[config.mk]
export PLATFORM = ihp-sg13g2
export DESIGN_NAME = periph_bus_bridge
export DESIGN_NICKNAME = d
export VERILOG_FILES = /design/src/rtl/periph_bus_bridge.sv
export SDC_FILE = /design/constraint.sdc
export NUM_CORES = 1
export LEC_CHECK = 0
export BUFFER_PORTS_ARGS = -buffer_cell sg13g2_buf_2
export CAP_MARGIN = 20
export CORE_MARGIN = 24
export CORE_UTILIZATION = 40
export DETAILED_ROUTE_END_ITERATION = 16
export GPL_TIMING_DRIVEN = 0
export PLACE_DENSITY = 0.67
export SLEW_MARGIN = 20
export SYNTH_ARGS = -nofsm -noshare
export SYNTH_HDL_FRONTEND = slang
export SYNTH_SLANG_ARGS = --single-unit
[constraint.sdc]
create_clock -name clk -period 2.7 [get_ports clk]
set_clock_uncertainty 0.05 [all_clocks]
set_input_delay 0.54 -clock clk [delete_from_list [all_inputs] [get_ports clk]]
set_output_delay 0.54 -clock clk [all_outputs]
set_load 0.02 [all_outputs]
[src/rtl/periph_bus_bridge.sv]
// Peripheral bus bridge: decodes a slot from addr[SLOT_SHIFT+3:SLOT_SHIFT] and forwards the core request to that slave.
// Response is 2+ cycles after sampling (1 on decode error); silent slaves are aborted after TIMEOUT_CYCLES with ERROR_DATA.
module periph_bus_bridge #(
  parameter int unsigned NUM_SLAVES     = 4,
  parameter int unsigned SLOT_SHIFT     = 16,
  parameter int unsigned TIMEOUT_CYCLES = 255,
  parameter logic [31:0] ERROR_DATA     = 32'hDEADBEEF
) (
  input  logic                     clk,
  input  logic                     rst_n,
  input  logic                     peripheral_read_request,
  input  logic                     peripheral_write_request,
  input  logic [31:0]              peripheral_addr,
  input  logic [31:0]              peripheral_write_data,
  output logic [31:0]              peripheral_read_data,
  output logic                     peripheral_response,
  output logic [NUM_SLAVES-1:0]    slave_read_request,
  output logic [NUM_SLAVES-1:0]    slave_write_request,
  output logic [31:0]              slave_addr,
  output logic [31:0]              slave_write_data,
  input  logic [32*NUM_SLAVES-1:0] slave_read_data,
  input  logic [NUM_SLAVES-1:0]    slave_response,
  output logic                     bus_error,
  output logic [31:0]              error_addr
);

  localparam int unsigned SEL_W = (NUM_SLAVES > 1) ? $clog2(NUM_SLAVES) : 1;
  localparam int unsigned CNT_W = $clog2(TIMEOUT_CYCLES + 1);

  typedef enum logic [2:0] {
    ST_IDLE,
    ST_WAIT,
    ST_RESP,
    ST_ERR,
    ST_HOLDOFF
  } state_t;

  state_t                state_q, state_d;
  logic [CNT_W-1:0]      cnt_q, cnt_d;
  logic                  is_write_q, is_write_d;
  logic [SEL_W-1:0]      slot_q, slot_d;
  logic [NUM_SLAVES-1:0] rd_req_d, wr_req_d;
  logic [31:0]           addr_d, wdata_d, rdata_d, err_addr_d;
  logic                  resp_d, bus_err_d;

  logic [3:0]            req_slot;
  logic                  slot_ok;
  logic [NUM_SLAVES-1:0] req_onehot;
  logic [31:0]           slot_rdata [NUM_SLAVES];

  for (genvar g = 0; g < NUM_SLAVES; g++) begin : g_rdata
    assign slot_rdata[g] = slave_read_data[32*g +: 32];
  end

  assign req_slot = peripheral_addr[SLOT_SHIFT+3:SLOT_SHIFT];
  // Compare in 5 bits so NUM_SLAVES=16 does not overflow the 4-bit field.
  assign slot_ok  = ({1'b0, req_slot} < 5'(NUM_SLAVES));

  always_comb begin
    req_onehot = '0;
    for (int i = 0; i < NUM_SLAVES; i++) begin
      req_onehot[i] = (req_slot == 4'(i));
    end
  end

  always_comb begin
    state_d    = state_q;
    cnt_d      = cnt_q;
    is_write_d = is_write_q;
    slot_d     = slot_q;
    rd_req_d   = slave_read_request;
    wr_req_d   = slave_write_request;
    addr_d     = slave_addr;
    wdata_d    = slave_write_data;
    rdata_d    = peripheral_read_data;
    err_addr_d = error_addr;
    resp_d     = 1'b0;
    bus_err_d  = 1'b0;

    case (state_q)
      ST_IDLE: begin
        if (peripheral_read_request || peripheral_write_request) begin
          addr_d     = peripheral_addr;
          wdata_d    = peripheral_write_data;
          is_write_d = peripheral_write_request;
          slot_d     = req_slot[SEL_W-1:0];
          if ((peripheral_read_request && peripheral_write_request) || !slot_ok) begin
            state_d    = ST_ERR;
            resp_d     = 1'b1;
            bus_err_d  = 1'b1;
            rdata_d    = ERROR_DATA;
            err_addr_d = peripheral_addr;
          end else begin
            state_d  = ST_WAIT;
            cnt_d    = '0;
            rd_req_d = peripheral_write_request ? '0 : req_onehot;
            wr_req_d = peripheral_write_request ? req_onehot : '0;
          end
        end
      end
      ST_WAIT: begin
        // A response in the same cycle as the timeout still completes normally.
        if (slave_response[slot_q]) begin
          state_d  = ST_RESP;
          rd_req_d = '0;
          wr_req_d = '0;
          resp_d   = 1'b1;
          if (!is_write_q) rdata_d = slot_rdata[slot_q];
        end else if (cnt_q == CNT_W'(TIMEOUT_CYCLES)) begin
          state_d    = ST_ERR;
          rd_req_d   = '0;
          wr_req_d   = '0;
          resp_d     = 1'b1;
          bus_err_d  = 1'b1;
          rdata_d    = ERROR_DATA;
          err_addr_d = slave_addr;
        end else begin
          cnt_d = cnt_q + CNT_W'(1);
        end
      end
      ST_RESP:    state_d = ST_HOLDOFF;
      ST_ERR:     state_d = ST_HOLDOFF;
      ST_HOLDOFF: begin
        state_d = ST_IDLE;
        cnt_d   = '0;
      end
      default:    state_d = ST_IDLE;
    endcase
  end

  always_ff @(posedge clk or negedge rst_n) begin
    if (!rst_n) begin
      state_q              <= ST_IDLE;
      cnt_q                <= '0;
      is_write_q           <= 1'b0;
      slot_q               <= '0;
      slave_read_request   <= '0;
      slave_write_request  <= '0;
      slave_addr           <= '0;
      slave_write_data     <= '0;
      peripheral_read_data <= '0;
      peripheral_response  <= 1'b0;
      bus_error            <= 1'b0;
      error_addr           <= '0;
    end else begin
      state_q              <= state_d;
      cnt_q                <= cnt_d;
      is_write_q           <= is_write_d;
      slot_q               <= slot_d;
      slave_read_request   <= rd_req_d;
      slave_write_request  <= wr_req_d;
      slave_addr           <= addr_d;
      slave_write_data     <= wdata_d;
      peripheral_read_data <= rdata_d;
      peripheral_response  <= resp_d;
      bus_error            <= bus_err_d;
      error_addr           <= err_addr_d;
    end
  end

endmodule

# Yosys cells after proc, flatten, opt, wreduce, memory -nomap -nowiden

Index checks and enable logic that the tools add are counted.

Logic and storage cells: 91
Input port bits: 200
Register bits: 152

$lt $le $gt $ge: 3
Eq/ne operators: 16
Muxes and demuxes: 43
Add/sub/neg operators: 1
Bitwise logic cells: 1
Reductions and logical operators: 15

Operators with widths:

| cell                | number |
|---|---|
| $mux 32             | 11 |
| $pmux 32 s2         | 2 |
| $bmux 32 s2         | 1 |
| $mux 4              | 8 |
| $mux 8              | 4 |
| $pmux 8 s3          | 1 |
| $pmux 4 s2          | 2 |
| $reduce_and 5->1    | 3 |
| $ne 2x2->1 const B  | 6 |
| $mux 3              | 3 |
| $pmux 3 s3          | 1 |
| $add 8x1->8 const B | 1 |
| $eq 4x2->1 const B  | 2 |
| $eq 8x8->1 const B  | 1 |
| $eq 3x2->1 const B  | 2 |
| $mux 1              | 6 |
| $ne 3x3->1 const B  | 2 |
| $eq 4x1->1 const B  | 1 |
| $logic_not 4->1     | 1 |
| $lt 4x3->1 const B  | 1 |
| $pmux 1 s2          | 2 |
| $reduce_and 2->1    | 2 |
| $reduce_and 4->1    | 1 |
| $eq 3x1->1 const B  | 1 |
| 13 further kinds    | 14 |

# Logic depth before layout (Yosys ltp)

Gate-level depths: netlist of the first run.

Depth after elaboration: 7
Depth in mapped cells: 11

# Least setup slack after synthesis of the first run

No wires, ideal clock.

Path type: in2reg
From: in slave_response[2]
To: reg peripheral_read_data[14]
Setup time: 0.119 ns
Slack: 1.089 ns
Path buffers: 3
Data required time: 2.531 ns
Stages on the path: 8
Arrival: 1.442 ns
Path through: mux4_1 -> nor3_2 -> and2_1 -> buf_8 -> or3_2 -> buf_8 -> buf_8 -> a21o_1

Word-level cells in the longest chain between the ends: 4
Elaborated cells between the ends (all ways): 7
Classes of those cells: eq/ne (2); mux (4); reduce/logical (1)

RTL lines:

| what                                                                    | line | source |
|---|---|---|
| start: declaration                                                      | 22   | `input logic [NUM_SLAVES-1:0] slave_response,` |
| $bmux 1 s2 *                                                            | 103  | `if (slave_response[slot_q]) begin` |
| $mux 1 (not written as such) *                                          | 103  |  |
| $ne 3x3->1 (no source line) / $mux 32 (equally long branches)           | --   |  |
| $reduce_and 5->1 (no source line) / $pmux 32 s2 (equally long branches) | --   |  |
| end signal: assignment                                                  | 154  | `peripheral_read_data <= rdata_d;` |
| end: declaration                                                        | 15   | `output logic [31:0] peripheral_read_data,` |

Mark *: on every way between the ends. The rest lies on a longest branch, timed or not. The select of a mux whose other input is x is not followed.
A chain may end at the register's enable or synchronous reset.

# Worst setup path in the final report of the first run

From: reg cnt_q[0]
To: reg peripheral_read_data[24]

Word-level cells in the longest chain between the ends: 3

RTL lines:

| what                              | line | source |
|---|---|---|
| start: declaration                | 39   | `logic [CNT_W-1:0] cnt_q, cnt_d;` |
| start signal: assignment          | 147  | `cnt_q <= cnt_d;` |
| $eq 8x8->1                        | 109  | `end else if (cnt_q == CNT_W'(TIMEOUT_CYCLES)) begin` |
| $ne 3x3->1 (no source line)       | --   |  |
| $reduce_and 5->1 (no source line) | --   |  |

No other way between the ends.

==> impl_metrics.ini, run 1 <==
[worst_setup_path]
critPathArrivalTime_ns = 2.35
cp-end-kind = flop
required_ns = 2.90
cp_common_cell = buf_8
crit_fanout = 8
path_cells = buf_8, and3_1, buf_8, buf_1, nand3_1, buf_4, buf_1, and2_1, buf_8, buf_1, or3_2, buf_8, buf_8, buf_1, a21o_1
crit_path_start_kind = flop
cpMaxStageDelayCell = or3_2
slowest_delay_ns = 0.22
setup.worst_path.class = flop to flop

[cells_and_area]
insertedDiodeCount = 0
seqCellArea_mm2 = 0.00735
fillCellCount = 1692
drive_gt1_frac = 0.415
syn_to_final_growth_pct = 38.3
nNetsFinal = 1184
post-route-util = 0.564
fin_area_mm2 = 0.0181
multi_input_area_mm2 = 0.00509

[synthesis]
synthesis.nets = 739
ys_warn_count = 1
yosysUniqueCellTypes = 29
synthTopCellsByCount = 150 x dfrbpq_1, 136 x mux2_1, 38 x nor2_1
avgSynthCellArea_um2 = 24.3
mappedNetlistArea_mm2 = 0.0131
synth_cells = 539
synth_seq_area_share = 0.560
netlist.area_leader.share = 0.560
synth_area_leaders = dfrbpq_1 56%, mux2_1 19%, mux4_1 9.6%
synth_ff_type = dfrbpq_1
synth.most_common_cell = dfrbpq_1
yosysTopAreaCell = dfrbpq_1
ys_seq_elements = 150

[timing]
period_needed_ns = 2.15
slew_headroom = 0.843
rsz0062_at_grt = false
finalHoldViolCount = 0
hold_slack_ns = 0.232
drv_fanout = 1
setup_slack_ns = 0.546
period_share = 0.798
worstMarginPinSlew_ns = 0.393
final-setup-viol-count = 0
fmax_ghz = 0.464
drv_slew = 0

[floorplan]
placementRows = 47
tap_cells = 0
floorplan.die.height_um = 229
core_mm2 = 0.0321
die_w_um = 229
ios = 338
start_util = 0.408
dieArea_mm2 = 0.0525

[pwr]
seq_power_share = 0.413
leakage_nw = 1030
swShare = 0.271
p_sw_w = 0.00310
ir_drop_uv = 6560
clkPwrFrac = 0.221
powerDensity_mw_per_mm2 = 632
p_total_w = 0.0115
combPwrFrac = 0.366
power.internal_w = 0.00837

[global_route]
grt_overflow = 0
grtUsageTotal = 0.0871
antenna_found_initial = 0
grt_pass1_vias = 6487
grt_pass1_wl_um = 50200
grt_max_degree = 17

[placement]
gp_congestion = 0.622
place_ws_ns = 0.451
port_buffers = 335
postPlaceCellArea_mm2 = 0.0166
hpwlAfterDp_um = 29200

[cts]
cts_hold_buffers = 0
clock_latency_ns = 0.37
post_cts_resized = 0
clkTransAtPathRegs_ns = 0.02
cts_tree = done
cts_buffers = 49
cts_max_level = 5
cts_root_buf = buf_8
post-cts-setup-buffers = 0
clk_path_buf_depth = 3
clkSinkCount = 150

[detailed_routing]
wl_um = 35200
drc = 0
ant_nets = 0
drt-pass1-iter-count = 4
avgViaCountPerCell = 5.64
initialDrtViolationCount = 182
drt-wirelength-per-cell_um = 35.4
via_count = 5597

[status]
status = complete, but fails checks
violations = fanout limit

[hold_path]
hold_class = flop to flop

[job]
max_cap_violations = 0
[worst paths after layout]
kind	from	to	slack, ns	cells past startpoint
hold / removal	peripheral_read_data[10]	peripheral_read_data[10]	0.23	2
min in group asynchronous	rst_n	slave_addr[23]	0.63	3
max in group asynchronous	rst_n	slave_read_request[2]	1.31	5
setup / recovery	cnt_q[0]	peripheral_read_data[24]	0.55	15
hold reg to reg	peripheral_read_data[10]	peripheral_read_data[10]	0.23	2
setup reg to reg	cnt_q[0]	peripheral_read_data[24]	0.55	15
[layer usage]
| layer | wire length, µm | GRT usage | vias up | share of wire |
|---|---|---|---|---|
| Metal2 | 15200 | 0.179 | 2580 | 0.43 |
| Metal3 | 19700 | 0.170 | 35 | 0.56 |
| Metal5 | 0 | 0 | - | 0 |
| Metal1 | - | - | 2982 | - |
| Metal4 | 245 | 0 | 0 | 0.0070 |
[registers in the layout, summed over array words and instances (netlist names)]
name,count
error_addr,32
peripheral_read_data,32
state_q,3
slave_addr,32
cnt_q,8
slave_write_request,4
is_write_q,1
slave_read_request,4
bus_error,1
peripheral_response,1
slave_write_data,32
[metrics by stage]
stage	setup TNS, ns	instances
3_3_place_gp	-0.878	874
4_1_cts	0	992
5_1_grt	0	992
6_report	0	992
3_5_place_dp	0	933
2_1_floorplan	0	539
[layout by cell type, fill, tap and decap left out, drive strengths merged]
master and count:
a22oi 2, xor2 1, inv 40, buf 484, or2 2, nor4 2
o21ai 14, nand3 6, and4 1, a21o 13, and2 2, and3 3
nor2 39, mux2 136, nand4 1, nand3b 2, dfrbpq 150, nand2 7
a21oi 36, nor3 6, or3 1, mux4 33, nand2b 2, nor2b 9
[worst max-delay path, delay by kind of cell, from the launching register on]
| kind | cells | cell delay, ns |
|---|---|---|
| buffers and inverters | 10 | 1.07 |
| AND/OR/NAND/NOR | 4 | 0.58 |
| flip-flops | 1 | 0.18 |
| AO/OA/AOI/OAI | 1 | 0.15 |
[final cells by class]
| class | count | share of cell area |
|---|---|---|
| clock inverter | 10 | 0.00300 |
| clock buffer | 49 | 0.0829 |
| sequential | 150 | 0.405 |
| multi-input combinational | 318 | 0.281 |
| timing repair buffer | 394 | 0.191 |
| buffer | 41 | 0.0280 |
| inverter | 30 | 0.00900 |
[kinds of logic (layout without fill, tap and decap cells)]
logic type	count (synthesis)	after routing	synth area share
muxes	169	169	0.284
DFF	150	150	0.560
and+or+nand+nor	83	83	0.0545
buffers and inverters	71	524	0.0512
AOI/OAI and AO/OA	65	65	0.0488
xor gates and xnor gates	1	1	0.00111
[power groups by stage]
| stage | registers (W) | logic (W) | clock network [W] |
|---|---|---|---|
| after floorplan | 0.00524 | 0.00222 | 0 |
| after global placement | 0.00475 | 0.00411 | 0 |
| after detailed placement | 0.00474 | 0.00425 | 0 |
| after CTS | 0.00474 | 0.00423 | 0.00258 |
| after global routing | 0.00483 | 0.00448 | 0.00268 |
| final | 0.00473 | 0.00420 | 0.00254 |
(Power assumes the default switching activity.)
==> run 2, diff against run 1 <==
- clock period: 2.7 -> 2.2 ns (I/O delays scaled with it)
==> run 2 against run 1 <==
Compared with the run above: the run still ends with fanout limit unresolved; register-to-register slack got worse by 0.37 ns; wire length about the same; utilization about the same; count of clock-buffer cells in the layout unchanged; sequential share of layout area about the same; critical endpoint is now peripheral_read_data[3]; critical path depth unchanged.
==> impl_metrics.ini, run 2 (synthesized netlist as in run 1, its figures left out) <==
[worst_setup_path]
worstSetupStartpoint = cnt_q[0]
crit_path_start_kind = flop
cp_common_cell = buf_8
path_cells = buf_8, and3_1, buf_8, buf_2, nand3_1, buf_4, buf_1, and2_1, buf_8, buf_2, or3_2, buf_8, buf_8, buf_1, a21oi_1
setup.worst_path.class = flop to flop
slowest_delay_ns = 0.20
cpMaxStageDelayCell = or3_2
timing.rr.start = cnt_q[0]
r2r-end = peripheral_read_data[3]
cp-end-kind = flop
critPathArrivalTime_ns = 2.21
crit_fanout = 8
ff2ff_setup_slack_ns = 0.17
required_ns = 2.38
r2r_cells = 15
endpoint = peripheral_read_data[3]

[cts]
cts_tree = done
cts_root_buf = buf_8
clkSinkCount = 150
clk_path_buf_depth = 3
clock_latency_ns = 0.37
clkTransAtPathRegs_ns = 0.03
cts_max_level = 5
cts_buffers = 49
post-cts-setup-buffers = 0

[timing]
slew_headroom = 0.843
rsz0062_at_grt = false
drv_slew = 0
fmax_ghz = 0.493
period_share = 0.922
final-setup-viol-count = 0
worstMarginPinSlew_ns = 0.393
finalHoldViolCount = 0
drv_fanout = 1
period_needed_ns = 2.03

[detailed_routing]
wl_um = 35200
ant_nets = 0
drc = 0
drt-pass1-iter-count = 4
avgViaCountPerCell = 5.63
initialDrtViolationCount = 182
via_count = 5586
route.metal4.wl_um = 251
metal2Wirelength_um = 15200
drt-wirelength-per-cell_um = 35.4
wl_metal3_um = 19700

[placement]
hpwlAfterDp_um = 29200
port_buffers = 335
dp_cells = 933
gp_congestion = 0.622

[global_route]
grtUsageTotal = 0.0871
grt_overflow = 0
grt_pass1_wl_um = 50200
grt_max_degree = 17
antenna_found_initial = 0
grt_pass1_vias = 6487

[job]
max_cap_violations = 0

[cells_and_area]
final_cell_mix = 351 x buf_2, 150 x dfrbpq_1, 136 x mux2_1
layout_commonest_cell = buf_2
drive_gt1_frac = 0.418
insertedDiodeCount = 0
syn_to_final_growth_pct = 38.4
nNetsFinal = 1184
final-instance-count-excl-fill = 992

[pwr]
ir_drop_uv = 8050
powerDensity_mw_per_mm2 = 776
p_total_w = 0.0141
leakage_nw = 1030

[floorplan]
start_util = 0.408
placementRows = 47
core_mm2 = 0.0321
tap_cells = 0
ios = 338
dieArea_mm2 = 0.0525
die_w_um = 229
floorplan.die.height_um = 229

[status]
status = complete, but fails checks
violations = fanout limit

[hold_path]
hold_class = input port to flop
run 2: layout make-up:
| type | instances | area (µm²) |
|---|---|---|
| timing repair buffer | 394 | 3470 |
| buffer | 41 | 508 |
| fill | 1692 | 14000 |
| clock buffer | 49 | 1500 |
| inverter | 30 | 163 |
| clock inverter | 10 | 54.4 |
| multi-input combinational | 318 | 5090 |
| sequential | 150 | 7350 |
run 2: worst min-delay path by stage:
stage                                    startpoint  slack, ns                        to  depth (start not counted)
after floorplan                            cnt_q[7]       0.21                  cnt_q[7]                          2
after global placement      peripheral_read_data[2]       0.23   peripheral_read_data[2]                          2
after detailed placement   peripheral_read_data[10]       0.23  peripheral_read_data[10]                          2
after CTS                 peripheral_write_data[25]       0.19      slave_write_data[25]                          2
after global routing      peripheral_write_data[13]       0.18      slave_write_data[13]                          2
final                     peripheral_write_data[25]       0.21      slave_write_data[25]                          2
run 2: critical path: cells and delay by family (launching register included):
| kind | cells | cell delay (ns) |
|---|---|---|
| buf+inv | 10 | 1.00 |
| simple gates | 4 | 0.54 |
| flops | 1 | 0.18 |
| compound gates | 1 | 0.12 |
run 2: repair_timing:
action | 4_1_cts | 5_1_grt
resized for setup | 0 | 3
hold buffers | 0 | 0
endpoints found under the setup margin | 0 | 27
run 2: layer usage:
| layer | up-vias | share of wire | global-route usage |
|---|---|---|---|
| Metal5 | - | 0 | 0 |
| Metal4 | 0 | 0.0071 | 0 |
| Metal3 | 40 | 0.56 | 0.170 |
| Metal2 | 2565 | 0.43 | 0.179 |
| Metal1 | 2981 | - | - |
run 2: power breakdown:
part           switching, W  internal, W
Clock              0.000950      0.00217
Sequential         0.000429      0.00538
Combinational       0.00243      0.00273
Total               0.00381       0.0103
run 2: stage by stage:
stage	utilization	hold WS [ns]	setup WS, ns	setup TNS (ns)	area, µm²
floorplan	-	0.212	0.689	0	13100
global placement	0.502	0.227	-0.427	-54.22	16200
detailed placement	0.516	0.229	0.0512	0	16600
CTS	0.564	0.194	0.0365	0	18100
global route	0.564	0.183	0.0400	0	18100
finish	0.564	0.212	0.171	0	18100
==> run 3, diff against run 2 <==
- PLACE_DENSITY: 0.67 -> 0.69
- SKIP_CTS_REPAIR_TIMING: unset -> 1
- clock period: 2.2 -> 1.7 ns (I/O delays scaled with it)
==> run 3 against run 2 <==
Compared with the run above: the flow still finishes with violations (fanout limit); sequential power increased by 30%; final area grew 1.3%; sequential share of layout area down 0.53 points; combinational power is 34% higher; sequential cell count unchanged; hold slack lost 0.095 ns; wire length grew 2.9%; die area unchanged; global-route usage is 0.11 points higher; utilization up 0.75 points; first-iteration DRC count grew 39%; critical path depth down 3.
==> impl_metrics.ini, run 3 (synthesized netlist as in run 1, its figures left out) <==
[worst_setup_path]
slowest_delay_ns = 0.23
crit_buf_inv = 7
cpMaxStageDelayCell = dfrbpq_1
crit_path_start_kind = flop
required_ns = 1.90
cp-end-kind = flop
cp_common_cell = buf_8
setup.worst_path.class = flop to flop
worst_path_dominant_cell_family = buffers and inverters
path_cells = and3_2, buf_8, nand3_1, buf_4, buf_8, and2_2, buf_16, or3_2, buf_8, buf_8, buf_8, a21o_1
crit_fanout = 8
critPathArrivalTime_ns = 1.84

[pwr]
p_sw_w = 0.00499
combPwrFrac = 0.375
ir_drop_uv = 15200
leakage_nw = 1020
power.internal_w = 0.0135
clkPwrFrac = 0.217
swShare = 0.270
powerDensity_mw_per_mm2 = 1000
seq_power_share = 0.408

[cells_and_area]
syn_to_final_growth_pct = 40.2
layout_commonest_cell = buf_2
final_cell_mix = 355 x buf_2, 150 x dfrbpq_1, 136 x mux2_1
insertedDiodeCount = 0
nNetsFinal = 1194
drive_gt1_frac = 0.437

[floorplan]
core_mm2 = 0.0321
floorplan.die.height_um = 229
start_util = 0.408
ios = 338
dieArea_mm2 = 0.0525
die_w_um = 229
placementRows = 47
tap_cells = 0

[detailed_routing]
wl_metal3_um = 20700
drt-pass1-iter-count = 4
drc = 0
route.metal4.wl_um = 304
drt-wirelength-per-cell_um = 36.1
via_count = 5722
initialDrtViolationCount = 253
ant_nets = 0
avgViaCountPerCell = 5.71
metal2Wirelength_um = 15200
wl_um = 36200

[global_route]
antenna_found_initial = 0
grt_max_degree = 17
grt_overflow = 0
grtUsageTotal = 0.0883
grt_pass1_wl_um = 50600
grt_pass1_vias = 6504

[timing]
final-setup-viol-count = 0
finalHoldViolCount = 0
drv_slew = 0
fmax_ghz = 0.609
setup_slack_ns = 0.0578
period_share = 0.966
worstMarginPinSlew_ns = 0.383
slew_headroom = 0.847
setup_tns_ns = 0
drv_fanout = 1
period_needed_ns = 1.64

[cts]
cts_root_buf = buf_8
cts_max_level = 5
cts_buffers = 49
cts_tree = done
clock_latency_ns = 0.36
clkTransAtPathRegs_ns = 0.03
clkSinkCount = 150
clk_path_buf_depth = 3

[hold_path]
hold_class = input port to flop

[placement]
hpwlAfterDp_um = 29900
port_buffers = 335
gp_congestion = 0.622
place_ws_ns = -0.445

[job]
max_cap_violations = 0

[status]
status = complete, but fails checks
violations = fanout limit
-- run 3: cell count changes in the layout (fill, tap and decap cells not counted), sizes merged --
cell and delta:
buf +10
-- run 3: final timing paths --
check	startpoint	endpoint	slack, ns	cells past startpoint
setup / recovery	cnt_q[1]	peripheral_read_data[8]	0.06	12
hold / removal	peripheral_write_data[2]	slave_write_data[2]	0.12	2
setup reg to reg	cnt_q[1]	peripheral_read_data[8]	0.06	12
hold reg to reg	peripheral_read_data[21]	peripheral_read_data[21]	0.24	2
max in group asynchronous	rst_n	error_addr[7]	0.54	5
min in group asynchronous	rst_n	slave_write_data[0]	0.28	2
-- run 3: final cells by class --
| class | instances | area, µm² |
|---|---|---|
| clock buffers | 49 | 1500 |
| flip-flops and latches | 150 | 7350 |
| clock inverters | 10 | 54.4 |
| fillers | 1654 | 13800 |
| inverters | 30 | 165 |
| plain buffers | 39 | 477 |
| multi-input cells | 318 | 5120 |
| repair buffers | 406 | 3720 |
-- run 3: worst reg2reg max path: cells and delay by family (launching register included) --
family	cells	stage delay, ns
AO/OA/AOI/OAI	1	0.11
buffers and inverters	7	0.59
AND/OR/NAND/NOR	4	0.54
flip-flops	1	0.23
-- run 3: power by group through the flow --
stage	logic, W	registers [W]	clock network (W)
2_1_floorplan	0.00353	0.00832	0
3_3_place_gp	0.00655	0.00755	0
3_5_place_dp	0.00676	0.00754	0
4_1_cts	0.00674	0.00754	0.00406
5_1_grt	0.00737	0.00767	0.00422
6_report	0.00692	0.00753	0.00401
-- run 3: layer usage --
metal   vias to the layer above  track usage  share of wire
Metal1                     3000            -              -
Metal2                     2669        0.170           0.42
Metal3                       53        0.179           0.57
Metal4                        0      0.00126         0.0084
Metal5                        -            0              0
-- run 3: metrics by stage --
step / utilization / cell area (µm²) / cells / hold slack (ns) / total power, W
after CTS: 0.564 / 18100 / 990 / 0.0991 / 0.0183
after detailed placement: 0.515 / 16600 / 931 / 0.228 / 0.0143
final: 0.572 / 18400 / 1002 / 0.117 / 0.0185
after global placement: 0.502 / 16200 / 874 / 0.227 / 0.0141
after global routing: 0.572 / 18400 / 1002 / 0.0838 / 0.0193
after floorplan: - / 13100 / 539 / 0.212 / 0.0118
